## src/rtl/tracker_pkg.sv

```systemverilog
// Shared types, widths and saturating arithmetic for the enemy tracker.
// TRACKER_PREDICT_EN (optional) enables one-cycle lead prediction in the slots.
package tracker_pkg;

  localparam int unsigned POS_W  = 8;
  localparam int unsigned VEL_W  = 5;
  localparam int unsigned DIFF_W = POS_W + 1;
  localparam int unsigned CNT_W  = 3;

  typedef enum logic [2:0] {
    ST_UNSEEN  = 3'd0,
    ST_ACQUIRE = 3'd1,
    ST_TRACK   = 3'd2,
    ST_COAST   = 3'd3,
    ST_LOST    = 3'd4,
    ST_DEAD    = 3'd5
  } track_state_e;

  localparam logic signed [DIFF_W-1:0] SAT5_MAX = 9'sd15;
  localparam logic signed [DIFF_W-1:0] SAT5_MIN = -9'sd16;
  localparam logic signed [DIFF_W-1:0] SAT8_MAX = 9'sd127;
  localparam logic signed [DIFF_W-1:0] SAT8_MIN = -9'sd128;

  function automatic logic signed [VEL_W-1:0] sat5(input logic signed [DIFF_W-1:0] v);
    logic signed [VEL_W-1:0] r;
    if (v > SAT5_MAX)      r = 5'sd15;
    else if (v < SAT5_MIN) r = -5'sd16;
    else                   r = v[VEL_W-1:0];
    return r;
  endfunction

  function automatic logic signed [POS_W-1:0] sat8(input logic signed [DIFF_W-1:0] v);
    logic signed [POS_W-1:0] r;
    if (v > SAT8_MAX)      r = 8'sd127;
    else if (v < SAT8_MIN) r = -8'sd128;
    else                   r = v[POS_W-1:0];
    return r;
  endfunction

  // Velocity estimate from a new sample and the previous position.
  function automatic logic signed [VEL_W-1:0] vel_est(input logic signed [POS_W-1:0] cur,
                                                      input logic signed [POS_W-1:0] prev);
    logic signed [DIFF_W-1:0] d;
    d = {cur[POS_W-1], cur} - {prev[POS_W-1], prev};
    return sat5(d);
  endfunction

  // Position advanced by one cycle of velocity, clamped rather than wrapped.
  function automatic logic signed [POS_W-1:0] pos_adv(input logic signed [POS_W-1:0] p,
                                                      input logic signed [VEL_W-1:0] v);
    logic signed [DIFF_W-1:0] s;
    s = {p[POS_W-1], p} + {{(DIFF_W-VEL_W){v[VEL_W-1]}}, v};
    return sat8(s);
  endfunction

endpackage

```

## src/rtl/enemy_track_slot.sv

```systemverilog
// One enemy track: acquire/track/coast state machine with pos, vel and coast registers.
// TRACKER_PREDICT_EN: output leads by one cycle and COAST dead-reckons pos.
module enemy_track_slot
  import tracker_pkg::*;
#(
  parameter int unsigned COAST_MAX = 4
) (
  input  logic                    clk,
  input  logic                    reset,
  input  logic signed [POS_W-1:0] x_i,
  input  logic signed [POS_W-1:0] y_i,
  input  logic                    cloaked_i,
  input  logic                    destroyed_i,
  output logic signed [POS_W-1:0] trk_x_o,
  output logic signed [POS_W-1:0] trk_y_o,
  output logic signed [VEL_W-1:0] trk_vx_o,
  output logic signed [VEL_W-1:0] trk_vy_o,
  output logic                    trk_valid_o,
  output logic [2:0]              trk_state_o,
  output logic [CNT_W-1:0]        trk_coast_cnt_o
);

  track_state_e            state_q, state_d;
  logic signed [POS_W-1:0] pos_x_q, pos_x_d, pos_y_q, pos_y_d;
  logic signed [VEL_W-1:0] vel_x_q, vel_x_d, vel_y_q, vel_y_d;
  logic [CNT_W-1:0]        coast_q, coast_d;
  logic signed [POS_W-1:0] out_x_q, out_x_d, out_y_q, out_y_d;
  logic signed [POS_W-1:0] coast_x, coast_y;
  logic                    valid_q, valid_d;

  // Where a cloaked track's position goes for the next cycle.
`ifdef TRACKER_PREDICT_EN
  assign coast_x = pos_adv(pos_x_q, vel_x_q);
  assign coast_y = pos_adv(pos_y_q, vel_y_q);
`else
  assign coast_x = pos_x_q;
  assign coast_y = pos_y_q;
`endif

  // Next-state logic; destroyed overrides cloak, cloak overrides visibility.
  always_comb begin
    state_d = state_q;
    pos_x_d = pos_x_q;
    pos_y_d = pos_y_q;
    vel_x_d = vel_x_q;
    vel_y_d = vel_y_q;
    coast_d = coast_q;
    if (destroyed_i) begin
      state_d = ST_DEAD;
      vel_x_d = '0;
      vel_y_d = '0;
      coast_d = '0;
    end else begin
      unique case (state_q)
        ST_UNSEEN, ST_LOST: begin
          if (!cloaked_i) begin
            state_d = ST_ACQUIRE;
            pos_x_d = x_i;
            pos_y_d = y_i;
            vel_x_d = '0;
            vel_y_d = '0;
          end
        end
        ST_ACQUIRE: begin
          if (cloaked_i) begin
            state_d = ST_LOST;
            vel_x_d = '0;
            vel_y_d = '0;
          end else begin
            state_d = ST_TRACK;
            vel_x_d = vel_est(x_i, pos_x_q);
            vel_y_d = vel_est(y_i, pos_y_q);
            pos_x_d = x_i;
            pos_y_d = y_i;
          end
        end
        ST_TRACK: begin
          if (cloaked_i) begin
            state_d = ST_COAST;
            coast_d = CNT_W'(1);
            pos_x_d = coast_x;
            pos_y_d = coast_y;
          end else begin
            vel_x_d = vel_est(x_i, pos_x_q);
            vel_y_d = vel_est(y_i, pos_y_q);
            pos_x_d = x_i;
            pos_y_d = y_i;
          end
        end
        ST_COAST: begin
          if (cloaked_i) begin
            if (coast_q >= CNT_W'(COAST_MAX)) begin
              state_d = ST_LOST;
              vel_x_d = '0;
              vel_y_d = '0;
              coast_d = '0;
            end else begin
              coast_d = coast_q + CNT_W'(1);
              pos_x_d = coast_x;
              pos_y_d = coast_y;
            end
          end else begin
            // Frozen pre-cloak inputs are stale, so restart acquisition.
            state_d = ST_ACQUIRE;
            pos_x_d = x_i;
            pos_y_d = y_i;
            vel_x_d = '0;
            vel_y_d = '0;
            coast_d = '0;
          end
        end
        ST_DEAD: begin
          vel_x_d = '0;
          vel_y_d = '0;
        end
        default: begin
          state_d = ST_UNSEEN;
          pos_x_d = '0;
          pos_y_d = '0;
          vel_x_d = '0;
          vel_y_d = '0;
          coast_d = '0;
        end
      endcase
    end
  end

  // Published target, computed from next-state so outputs stay registered.
  always_comb begin
`ifdef TRACKER_PREDICT_EN
    out_x_d = pos_adv(pos_x_d, vel_x_d);
    out_y_d = pos_adv(pos_y_d, vel_y_d);
`else
    out_x_d = pos_x_d;
    out_y_d = pos_y_d;
`endif
    valid_d = (state_d == ST_TRACK) || (state_d == ST_COAST);
  end

  always_ff @(posedge clk) begin
    if (reset) begin
      state_q <= ST_UNSEEN;
      pos_x_q <= '0;
      pos_y_q <= '0;
      vel_x_q <= '0;
      vel_y_q <= '0;
      coast_q <= '0;
      out_x_q <= '0;
      out_y_q <= '0;
      valid_q <= 1'b0;
    end else begin
      state_q <= state_d;
      pos_x_q <= pos_x_d;
      pos_y_q <= pos_y_d;
      vel_x_q <= vel_x_d;
      vel_y_q <= vel_y_d;
      coast_q <= coast_d;
      out_x_q <= out_x_d;
      out_y_q <= out_y_d;
      valid_q <= valid_d;
    end
  end

  assign trk_x_o         = out_x_q;
  assign trk_y_o         = out_y_q;
  assign trk_vx_o        = vel_x_q;
  assign trk_vy_o        = vel_y_q;
  assign trk_valid_o     = valid_q;
  assign trk_state_o     = state_q;
  assign trk_coast_cnt_o = coast_q;

endmodule

```

## src/rtl/enemy_tracker.sv

```systemverilog
// Per-enemy tracking stage: one independent enemy_track_slot per ship.
// TRACKER_PREDICT_EN selects predicted (lead) target positions inside each slot.
module enemy_tracker
  import tracker_pkg::*;
#(
  parameter int unsigned NUM_SHIPS = 3,
  parameter int unsigned COAST_MAX = 4
) (
  input  logic                    clk,
  input  logic                    reset,
  input  logic signed [POS_W-1:0] enemy_x_p       [NUM_SHIPS],
  input  logic signed [POS_W-1:0] enemy_y_p       [NUM_SHIPS],
  input  logic [NUM_SHIPS-1:0]    enemy_cloaked,
  input  logic [NUM_SHIPS-1:0]    enemy_destroyed,
  output logic signed [POS_W-1:0] trk_x           [NUM_SHIPS],
  output logic signed [POS_W-1:0] trk_y           [NUM_SHIPS],
  output logic signed [VEL_W-1:0] trk_vx          [NUM_SHIPS],
  output logic signed [VEL_W-1:0] trk_vy          [NUM_SHIPS],
  output logic [NUM_SHIPS-1:0]    trk_valid,
  output logic [2:0]              trk_state       [NUM_SHIPS],
  output logic [CNT_W-1:0]        trk_coast_cnt   [NUM_SHIPS]
);

  for (genvar g = 0; g < NUM_SHIPS; g++) begin : g_slot
    enemy_track_slot #(
      .COAST_MAX(COAST_MAX)
    ) u_slot (
      .clk             (clk),
      .reset           (reset),
      .x_i             (enemy_x_p[g]),
      .y_i             (enemy_y_p[g]),
      .cloaked_i       (enemy_cloaked[g]),
      .destroyed_i     (enemy_destroyed[g]),
      .trk_x_o         (trk_x[g]),
      .trk_y_o         (trk_y[g]),
      .trk_vx_o        (trk_vx[g]),
      .trk_vy_o        (trk_vy[g]),
      .trk_valid_o     (trk_valid[g]),
      .trk_state_o     (trk_state[g]),
      .trk_coast_cnt_o (trk_coast_cnt[g])
    );
  end

endmodule

```

## config.mk

```make
export PLATFORM = ihp-sg13g2
export DESIGN_NAME = enemy_tracker
export DESIGN_NICKNAME = d
export VERILOG_FILES = /design/src/rtl/tracker_pkg.sv /design/src/rtl/enemy_track_slot.sv /design/src/rtl/enemy_tracker.sv
export SDC_FILE = /design/constraint.sdc
export NUM_CORES = 1
export LEC_CHECK = 0
export ABC_AREA = 1
export ABC_CLOCK_PERIOD_IN_PS = 1400
export BUFFER_PORTS_ARGS = -buffer_cell sg13g2_buf_1
export CORE_AREA = 24 24 177 180
export DETAILED_ROUTE_END_ITERATION = 7
export DIE_AREA = 0 0 201 204
export GPL_TIMING_DRIVEN = 0
export PLACE_DENSITY = 0.74
export SLEW_MARGIN = 0
export SYNTH_ARGS = -nofsm -noshare
export SYNTH_HDL_FRONTEND = slang
export SYNTH_SLANG_ARGS = --single-unit
```

## constraint.sdc

```tcl
create_clock -name clk -period 1.4 [get_ports clk]
set_clock_uncertainty 0.1 [all_clocks]
set_input_delay 0.14 -clock clk [delete_from_list [all_inputs] [get_ports clk]]
set_output_delay 0.14 -clock clk [all_outputs]
set_load 0.05 [all_outputs]
```

==> impl_metrics.py, run 1 <==
metrics = {
    "timing": {
        "worstMarginPinSlew_ns": 0.277,
        "drv_fanout": 1,
        "slew_headroom_pct": 89.0,
        "hold_viol_final": 0,
        "setup_violations": 30,
        "grt_setup_unrepaired": "yes",
        "min_period_ns": 1.69,
        "max_freq_mhz": 592,
        "fin_crit_sh_pct": 121,
        "finalMaxSlewViolations": 0,
        "hold-worst-slack_ns": 0.0314,
        "worst_slack_ns": -0.290,
    },
    "worst_setup_path": {
        "startpoint_type": "register",
        "path_buf_inv": 1,
        "cp_max_fo": 3,
        "arrival_ns": 1.77,
        "reg2regPathDepth": 19,
        "crit_path_end_kind": "register",
        "crit_path_top_delay_cell": "dfrbpq_2",
        "crit_top_cell": "nand2_2",
        "worst-path-stages": 19,
        "path_cells": "xnor2_1 > nand2_2 > nand2_2 > nand2_2 > nand2b_2 > nand2_2 > nand2_2 > nand2_2 > nand2_2 > nand2_2 > nand2_2 > nand2_2 > nand3_1 > o21ai_1 > nand2b_2 > buf_1 > nand2_2 > nand2_2 > a21oi_2",
        "cpPeakStageDelay_ns": 0.19,
        "critical_path_required_ns": 1.48,
        "critPathKind": "reg2reg",
        "cp_top_family": "simple AND/OR/NAND/NOR gates",
    },
    "job": {
        "cap_violations": 0,
    },
    "detailed_routing": {
        "ant_nets": 0,
        "dr.pass1.iters": 4,
        "wirelength_um": 27600,
        "drt-metal2-wl_um": 15800,
        "drc": 0,
        "metal4_wirelength_um": 712,
        "wire_per_inst_um": 21.8,
        "num_vias": 6556,
        "drt_iter0_drc": 341,
        "avgViaCountPerCell": 5.16,
        "wl_metal3_um": 11100,
    },
    "worst_hold_path": {
        "hp-class": "in2reg",
        "min_path_cells": 4,
    },
    "floorplan": {
        "start_util_pct": 49.6,
        "die_y_um": 204,
        "die_w_um": 201,
        "coreArea_mm2": 0.0231,
        "core.rowCount": 40,
        "num_io_pins": 155,
        "die-area_mm2": 0.0410,
        "nWellTaps": 0,
    },
    "clocking": {
        "cts.htree.levels": 4,
        "cts_tree": "built",
        "clock_sink_count": 96,
        "clock_path_buffers": 2,
        "cts_made_buffers": 17,
        "clock-root-buffer": "buf_8",
        "insertion_delay_ns": 0.30,
        "path_clk_slew_ns": 0.03,
    },
    "placement": {
        "place.port_buffers": 154,
        "hpwlAfterDp_um": 20200,
        "dp_slack_ns": -0.349,
        "gp_congestion": 0.531,
    },
    "power": {
        "power.density_mw_per_mm2": 512,
        "peakVddDrop_uv": 7450,
        "leakage_nw": 526,
        "total_power_mw": 8.31,
    },
    "outcome": {
        "violations": "max-fanout violations, negative setup slack",
        "status": "finished, violations left",
    },
    "finish": {
        "drive_gt1_share_pct": 18.7,
        "layout_commonest_cell": "buf_1",
        "final_cell_mix": "273 x buf_1, 109 x nand2_1, 107 x nand2_2",
        "diodes": 0,
        "final_core_utilization_pct": 70.3,
        "area_delta_synth_final_pct": 41.6,
        "nets": 1313,
    },
    "global_route": {
        "grt_pass1_wl_um": 41800,
        "grt_max_degree": 17,
        "grt_pass1_vias": 6511,
        "overflow": 0,
        "antenna_found_initial": 0,
        "track_usage_pct": 8.78,
    },
    "synthesis": {
        "yosysUniqueCellTypes": 29,
        "yosys_warnings": 1,
        "ys_seq_area_share_pct": 41.1,
        "synth_top_area_cell": "dfrbpq_1",
        "synthTopCellsByArea": "dfrbpq_1 41%, nand2_1 11%, a21oi_1 8.7%",
        "syn-cell-area_mm2": 0.0115,
        "syn_inst": 846,
        "syn_area_per_cell_um2": 13.5,
        "yosysTopAreaCellShare_pct": 41.1,
        "ys_seq_elements": 96,
    },
}
## logic make-up (layout without fill, tap and decap cells)
group,after synthesis,in the layout,synth area share [%]
AO/OA/AOI/OAI,139,139,11.3
XOR/XNOR,83,83,10.5
buffers and inverters,89,418,4.72
flip-flops,96,96,41.1
other,1,96,0.0634
AND/OR/NAND/NOR,438,438,32.3
## Yosys cell counts
master    instances
a221oi_1          3
inv_1            58
tiehi             1
inv_2             3
and4_1            1
nor3_1           31
nand2b_2          4
nor2b_1          14
xnor2_1          57
a21oi_1         110
buf_1            28
or2_1             1
nand2b_1         49
nand2_1         172
o21ai_1          21
nand2_2          44
or3_1             1
a21oi_2           2
dfrbpq_1         96
and3_1            1
a22oi_1           3
xor2_1           26
nor4_1            3
nor3_2            1
and2_1            2
nand4_1           2
nor2_1           57
nand3_1          48
nor2_2            7
## power breakdown
part           internal, mW  switching (mW)
Clock                  1.83           0.881
Combinational         0.644           0.998
Sequential             3.88          0.0755
## through the flow
step | cell area [µm²] | instances | TNS (ns)
global placement | 13400 | 1095 | -10.25
detailed placement | 13500 | 1116 | -13.39
global route | 16200 | 1270 | -9.97
CTS | 15800 | 1250 | -4.10
finish | 16200 | 1270 | -5.61
floorplan | 12300 | 941 | -3.79
## path summary, 6_finish.rpt
kind              slack [ns]                    startpoint                               to
setup / recovery       -0.29   g_slot[1].u_slot.coast_x[1]     g_slot[1].u_slot.trk_vx_o[2]
hold / removal          0.03              enemy_cloaked[0]  g_slot[0].u_slot.trk_state_o[0]
setup reg to reg       -0.29   g_slot[1].u_slot.coast_x[1]     g_slot[1].u_slot.trk_vx_o[2]
hold reg to reg         0.20  g_slot[2].u_slot.trk_vx_o[2]     g_slot[2].u_slot.trk_vx_o[2]
## sequential cells by signal, summed over array words and instances (netlist names)
| name | count |
|---|---|
| g_slot.u_slot.trk_coast_cnt_o | 9 |
| g_slot.u_slot.trk_vy_o | 15 |
| g_slot.u_slot.trk_state_o | 7 |
| g_slot.u_slot.coast_x | 24 |
| g_slot.u_slot.trk_vx_o | 15 |
| g_slot.u_slot.trk_valid_o | 2 |
| g_slot.u_slot.coast_y | 24 |
## layout make-up
type,count,area [µm²]
fillers,1146,6860
multi-input cells,660,6630
flip-flops and latches,96,4740
repair buffers,297,2700
clock buffers,32,858
tie cells,96,697
inverters,61,368
plain buffers,28,216
## worst register-to-register path, stage by stage, from the launching register on
cell and delay [ns]:
dfrbpq_2 0.19, xnor2_1 0.13, nand2_2 0.06, nand2_2 0.06, nand2_2 0.04, nand2b_2 0.05
nand2_2 0.04, nand2_2 0.06, nand2_2 0.04, nand2_2 0.06, nand2_2 0.04, nand2_2 0.06
nand2_2 0.04, nand3_1 0.12, o21ai_1 0.11, nand2b_2 0.15, buf_1 0.08, nand2_2 0.05
nand2_2 0.05, a21oi_2 0.05
## repair_timing
item,CTS,global route
pin swaps,44,38
hold buffers,50,0
gates cloned,0,0
gates resized for setup,67,54
setup buffers,53,21
hold endpoints to repair,49,0
setup endpoints to repair,69,56
## metal layers
metal,vias up,track usage [%],part of all wire [%]
Metal5,-,0,0.025
Metal4,3,0.192,2.6
Metal2,2881,23.0,57
Metal3,120,13.0,40
Metal1,3552,-,-
(Power assumes the default switching activity.)
==> run 2: changes to the inputs <==
--- a/config.mk
+++ b/config.mk
@@ -13,6 +13,7 @@
 export DIE_AREA = 0 0 201 204
 export GPL_TIMING_DRIVEN = 0
 export PLACE_DENSITY = 0.74
+export SETUP_SLACK_MARGIN = 0.5
 export SLEW_MARGIN = 0
 export SYNTH_ARGS = -nofsm -noshare
 export SYNTH_HDL_FRONTEND = slang
==> run 2 against run 1 <==
Effect of this change: routed wire length is 61% higher; highest routed layer is now Metal4; register-to-register slack got worse by 0.26 ns; critical endpoint is now g_slot[2].u_slot.trk_vx_o[1]; clock-buffer cell count unchanged; via count up 30%; clock power rose by 3%; the flow still finishes with violations (max-fanout violations, negative setup slack); first-iteration DRC count rose to 2.6 times the previous value; die area did not move; sequential share of layout area down 6.0 points; final cell count increased by 6.2%; largest cell class unchanged; critical path type unchanged; largest power group unchanged; power is 12% higher.
==> impl_metrics.py, run 2 (same netlist as run 1, synthesis figures left out) <==
metrics = {
    "clocking": {
        "clock_sink_count": 96,
        "clock_path_buffers": 2,
        "clock-root-buffer": "buf_8",
        "path_clk_slew_ns": 0.03,
        "cts_tree": "built",
        "insertion_delay_ns": 0.31,
        "cts.htree.levels": 4,
        "cts_made_buffers": 17,
    },
    "worst_setup_path": {
        "startpoint_type": "register",
        "cp_max_fo": 4,
        "arrival_ns": 2.03,
        "critical_path_required_ns": 1.48,
        "crit_path_end_kind": "register",
        "critPathKind": "reg2reg",
    },
    "finish": {
        "area_delta_synth_final_pct": 82.3,
        "drive_gt1_share_pct": 43.0,
        "final_area_mm2": 0.0209,
        "num-fill-cells": 541,
        "final_cell_mix": "184 x buf_1, 130 x nand2_2, 117 x buf_8",
        "diodes": 0,
        "layout_commonest_cell": "buf_1",
        "nets": 1392,
        "multiInputGateArea_mm2": 0.00712,
        "final_cells": 1349,
        "regArea_mm2": 0.00486,
    },
    "timing": {
        "slew_headroom_pct": 87.2,
        "grt_setup_unrepaired": "yes",
        "drv_fanout": 1,
        "min_period_ns": 1.95,
        "setup_violations": 30,
        "worstMarginPinSlew_ns": 0.321,
        "hold_viol_final": 0,
        "fin_crit_sh_pct": 139,
        "worst_slack_ns": -0.552,
        "max_freq_mhz": 512,
        "finalMaxSlewViolations": 0,
    },
    "floorplan": {
        "nWellTaps": 0,
        "coreArea_mm2": 0.0231,
        "die-area_mm2": 0.0410,
        "core.rowCount": 40,
        "die_y_um": 204,
        "die_w_um": 201,
        "num_io_pins": 155,
        "start_util_pct": 49.6,
    },
    "outcome": {
        "status": "finished, violations left",
        "violations": "max-fanout violations, negative setup slack",
    },
    "power": {
        "seqPwrFrac_pct": 43.3,
        "p_sw_mw": 2.39,
        "combPwrFrac_pct": 26.7,
        "p_sw_share_pct": 25.8,
        "power_frac_clock_pct": 30.0,
        "power.density_mw_per_mm2": 445,
        "leakage_nw": 438,
        "p_int_mw": 6.89,
        "peakVddDrop_uv": 9510,
    },
    "detailed_routing": {
        "num_vias": 8544,
        "drt_iter0_drc": 900,
        "dr.pass1.iters": 5,
        "ant_nets": 0,
        "drc": 0,
        "wirelength_um": 44500,
        "wire_per_inst_um": 33.0,
        "avgViaCountPerCell": 6.33,
    },
    "worst_hold_path": {
        "hp-class": "in2reg",
    },
    "global_route": {
        "grt_max_degree": 17,
        "grt_pass1_wl_um": 48700,
        "track_usage_pct": 10.5,
        "grt_pass1_vias": 7065,
        "overflow": 0,
        "antenna_found_initial": 0,
    },
    "placement": {
        "hpwlAfterDp_um": 20900,
        "place.port_buffers": 154,
        "place_area_mm2": 0.0140,
        "gp_congestion": 0.518,
        "dpl.cell_count": 1116,
    },
    "job": {
        "cap_violations": 0,
    },
}
-- run 2: stage by stage --
stage | util, % | power, mW | TNS [ns] | setup WS (ns) | hold WS [ns]
final | 90.4 | 9.29 | -12.53 | -0.552 | 0.0403
after CTS | 80.2 | 8.68 | -4.23 | -0.195 | 0.0138
after detailed placement | 60.5 | 5.40 | -9.12 | -0.298 | 0.194
after global placement | 59.9 | 5.36 | -5.17 | -0.275 | 0.189
after global routing | 90.4 | 9.55 | -15.61 | -0.661 | 0.0106
after floorplan | - | 5.06 | -3.90 | -0.193 | 0.154
-- run 2: worst paths after layout --
| kind | start | endpoint | slack [ns] | cells past startpoint |
|---|---|---|---|---|
| worst min register to register | g_slot[1].u_slot.trk_vy_o[0] | g_slot[1].u_slot.trk_vy_o[0] | 0.22 | 2 |
| worst max register to register | g_slot[2].u_slot.coast_x[1] | g_slot[2].u_slot.trk_vx_o[1] | -0.55 | 18 |
| worst min-delay path | enemy_cloaked[2] | g_slot[2].u_slot.trk_state_o[0] | 0.04 | 4 |
| worst max-delay path | g_slot[2].u_slot.coast_x[1] | g_slot[2].u_slot.trk_vx_o[1] | -0.55 | 18 |
-- run 2: final cells by class --
| class | count | area share [%] |
|---|---|---|
| Timing Repair Buffer | 376 | 30.2 |
| Clock buffer | 32 | 4.11 |
| Multi-Input combinational cell | 660 | 34.1 |
| Tie cell | 96 | 3.34 |
| Sequential cell | 96 | 23.3 |
| Inverter | 61 | 2.21 |
| Buffer | 28 | 2.76 |
-- run 2: power by group through the flow --
stage	logic, mW	registers, mW	clock network, mW
global route	2.61	4.02	2.91
finish	2.48	4.02	2.79
global placement	1.37	3.99	0
detailed placement	1.41	4.00	0
CTS	1.93	3.99	2.77
floorplan	0.888	4.18	0
-- run 2: what timing repair did --
action,4_1_cts,5_1_grt
setup buffers,100,52
hold buffers,49,0
gates resized for setup,352,315
pin swaps,70,58
setup endpoints to repair,194,182
hold endpoints to repair,49,0
-- run 2: per-layer routing --
layer	up-vias	wire (µm)	global-route usage, %
Metal3	710	15700	14.3
Metal1	3717	-	-
Metal2	4117	23500	28.9
Metal5	-	0	0
Metal4	0	5310	0.213
-- run 2: worst max-delay path, stage by stage (launching register included) --
cell and delay (ns):
dfrbpq_2 0.20, inv_2 0.05, nand2_1 0.09, o21ai_1 0.08, nand2_1 0.11, nand2_2 0.07
nand2_2 0.05, nand2_2 0.04, buf_1 0.08, buf_1 0.09, xor2_1 0.19, nand2b_1 0.13
nor2_2 0.09, nand2_1 0.08, nand2_2 0.08, nand2_1 0.09, nand2_1 0.07, nand2_1 0.08
a21oi_1 0.08
==> run 3: changes to the inputs <==
--- a/config.mk
+++ b/config.mk
@@ -8,13 +8,13 @@
 export ABC_AREA = 1
 export ABC_CLOCK_PERIOD_IN_PS = 1400
 export BUFFER_PORTS_ARGS = -buffer_cell sg13g2_buf_1
-export CORE_AREA = 24 24 177 180
+export CORE_AREA = 24 24 221 146
 export DETAILED_ROUTE_END_ITERATION = 7
-export DIE_AREA = 0 0 201 204
+export DIE_AREA = 0 0 245 170
 export GPL_TIMING_DRIVEN = 0
 export PLACE_DENSITY = 0.74
 export SETUP_SLACK_MARGIN = 0.5
-export SLEW_MARGIN = 0
+export SLEW_MARGIN = 10
 export SYNTH_ARGS = -nofsm -noshare
 export SYNTH_HDL_FRONTEND = slang
 export SYNTH_SLANG_ARGS = --single-unit
==> run 3 against run 2 <==
Effect of this change: the run still ends with max-fanout violations, negative setup slack unresolved; global-route usage up 0.62 points; first-iteration DRC count is 5.8% higher; via count grew 2.7%; clock-buffer cell count unchanged; clock power is essentially flat; hold slack better by 0.037 ns; largest power group unchanged; sequential cell count unchanged; register-to-register slack lost 0.11 ns; die area up 1.6%; power up 1.1%.
==> impl_metrics.py, run 3 (same netlist as run 1, synthesis figures left out) <==
metrics = {
    "detailed_routing": {
        "avgViaCountPerCell": 6.42,
        "num_vias": 8776,
        "drc": 0,
        "drt_iter0_drc": 952,
        "ant_nets": 0,
        "wire_per_inst_um": 35.1,
        "dr.pass1.iters": 5,
        "wirelength_um": 48000,
    },
    "clocking": {
        "cts_made_buffers": 17,
        "cts.htree.levels": 4,
        "clock_path_buffers": 2,
        "path_clk_slew_ns": 0.03,
        "clock_sink_count": 96,
        "clock-root-buffer": "buf_8",
        "cts_tree": "built",
        "insertion_delay_ns": 0.31,
    },
    "global_route": {
        "overflow": 0,
        "grt_pass1_wl_um": 53200,
        "grt_pass1_vias": 7435,
        "antenna_found_initial": 0,
        "grt_max_degree": 17,
        "track_usage_pct": 11.1,
    },
    "worst_setup_path": {
        "crit_path_end_kind": "register",
        "r2r-end": "g_slot[2].u_slot.trk_vx_o[0]",
        "reg2regPathDepth": 21,
        "reg2reg_slack_ns": -0.66,
        "startpoint_type": "register",
        "arrival_ns": 2.14,
        "critical_path_required_ns": 1.48,
        "rr_startpoint": "g_slot[2].u_slot.coast_x[1]",
        "critPathKind": "reg2reg",
        "cp_max_fo": 4,
    },
    "placement": {
        "place_area_mm2": 0.0140,
        "dpl.cell_count": 1116,
        "hpwlAfterDp_um": 22300,
        "place.port_buffers": 154,
        "gp_congestion": 0.510,
    },
    "finish": {
        "layout_commonest_cell": "buf_1",
        "final_cell_mix": "184 x buf_1, 132 x nand2_2, 124 x buf_8",
        "nets": 1409,
        "multiInputGateArea_mm2": 0.00716,
        "num-fill-cells": 509,
        "final_area_mm2": 0.0211,
        "final_cells": 1366,
        "regArea_mm2": 0.00485,
        "drive_gt1_share_pct": 44.0,
        "area_delta_synth_final_pct": 84.5,
        "diodes": 0,
    },
    "worst_hold_path": {
        "hp-start": "enemy_x_p[8]",
        "hold_end": "g_slot[1].u_slot.trk_vx_o[0]",
        "hp-class": "in2reg",
        "min_path_cells": 4,
    },
    "floorplan": {
        "nWellTaps": 0,
        "die_y_um": 170,
        "die-area_mm2": 0.0417,
        "core.rowCount": 31,
        "start_util_pct": 49.7,
        "num_io_pins": 155,
        "coreArea_mm2": 0.0231,
        "die_w_um": 245,
    },
    "timing": {
        "fin_crit_sh_pct": 147,
        "finalMaxSlewViolations": 0,
        "drv_fanout": 1,
        "setup_violations": 33,
        "worst_slack_ns": -0.659,
        "grt_setup_unrepaired": "yes",
        "worstMarginPinSlew_ns": 0.378,
        "hold_viol_final": 0,
        "max_freq_mhz": 486,
        "slew_headroom_pct": 84.9,
        "min_period_ns": 2.06,
    },
    "power": {
        "p_int_mw": 6.92,
        "combPwrFrac_pct": 27.3,
        "peakVddDrop_uv": 14500,
        "seqPwrFrac_pct": 42.8,
        "p_sw_mw": 2.47,
        "power.density_mw_per_mm2": 445,
        "leakage_nw": 430,
        "power_frac_clock_pct": 30.0,
        "p_sw_share_pct": 26.3,
    },
    "outcome": {
        "status": "finished, violations left",
        "violations": "max-fanout violations, negative setup slack",
    },
    "job": {
        "cap_violations": 0,
    },
}
-- run 3: final cells by class --
cell class                      instances  share of cell area, %
Tie cell                               96                   3.30
Inverter                               61                   2.25
Buffer                                 28                   2.77
Multi-Input combinational cell        660                   33.9
Sequential cell                        96                   23.0
Timing Repair Buffer                  393                   30.8
Clock buffer                           32                   4.06
-- run 3: metal layers --
layer | wire, µm | global-route usage [%]
Metal2 | 24500 | 29.2
Metal4 | 5560 | 0.569
Metal3 | 17700 | 16.3
Metal5 | 228 | 0
-- run 3: power by group through the flow --
stage	clock network (mW)	registers, mW	logic, mW
2_1_floorplan	0	4.18	0.888
3_3_place_gp	0	4.00	1.38
3_5_place_dp	0	4.00	1.42
4_1_cts	2.76	3.99	2.04
5_1_grt	2.93	4.02	2.69
6_report	2.81	4.02	2.56
-- run 3: metrics by stage --
stage	power, mW	TNS (ns)	utilization (%)	hold slack (ns)	worst slack (ns)
floorplan	5.06	-3.90	-	0.154	-0.193
global placement	5.37	-5.93	59.9	0.193	-0.284
detailed placement	5.42	-10.59	60.6	0.194	-0.324
CTS	8.79	-4.90	83.0	0.0232	-0.246
global route	9.65	-16.78	91.6	0.0538	-0.720
finish	9.39	-12.95	91.6	0.0768	-0.659
-- run 3: worst max path at each step --
stage                                     start                            to  slack (ns)  cells after the start
floorplan           g_slot[2].u_slot.coast_y[1]  g_slot[2].u_slot.trk_vy_o[2]       -0.19                     18
global placement                   enemy_y_p[1]  g_slot[2].u_slot.trk_vy_o[3]       -0.28                     19
detailed placement                 enemy_y_p[1]  g_slot[2].u_slot.trk_vy_o[1]       -0.32                     19
CTS                 g_slot[0].u_slot.coast_y[0]  g_slot[0].u_slot.trk_vy_o[0]       -0.25                     21
global route        g_slot[2].u_slot.coast_x[0]  g_slot[2].u_slot.trk_vx_o[0]       -0.72                     21
finish              g_slot[2].u_slot.coast_x[1]  g_slot[2].u_slot.trk_vx_o[0]       -0.66                     21
-- run 3: critical path, cell delays in order (launching register included) --
cell and delay (ns):
dfrbpq_2 0.21, inv_2 0.05, nor2_2 0.04, o21ai_1 0.18, nand2_1 0.15, nand2_2 0.07
nand2_2 0.06, nand2_2 0.05, nand2_2 0.06, nand2_2 0.06, nand2_2 0.07, nand2_2 0.08
nand2_2 0.09, nand2_1 0.06, nand2_1 0.08, nand2_1 0.08, nand2_1 0.09, nand2_2 0.10
nand2_2 0.07, nand2_2 0.06, nand2_2 0.07, a21oi_2 0.07
-- run 3: timing repair --
| item | in CTS | in global routing |
|---|---|---|
| setup endpoints to repair | 195 | 189 |
| gates resized for setup | 415 | 273 |
| pin swaps | 69 | 79 |
| hold buffers | 49 | 0 |
| endpoints found under the hold margin | 49 | 0 |
| setup buffers | 116 | 53 |
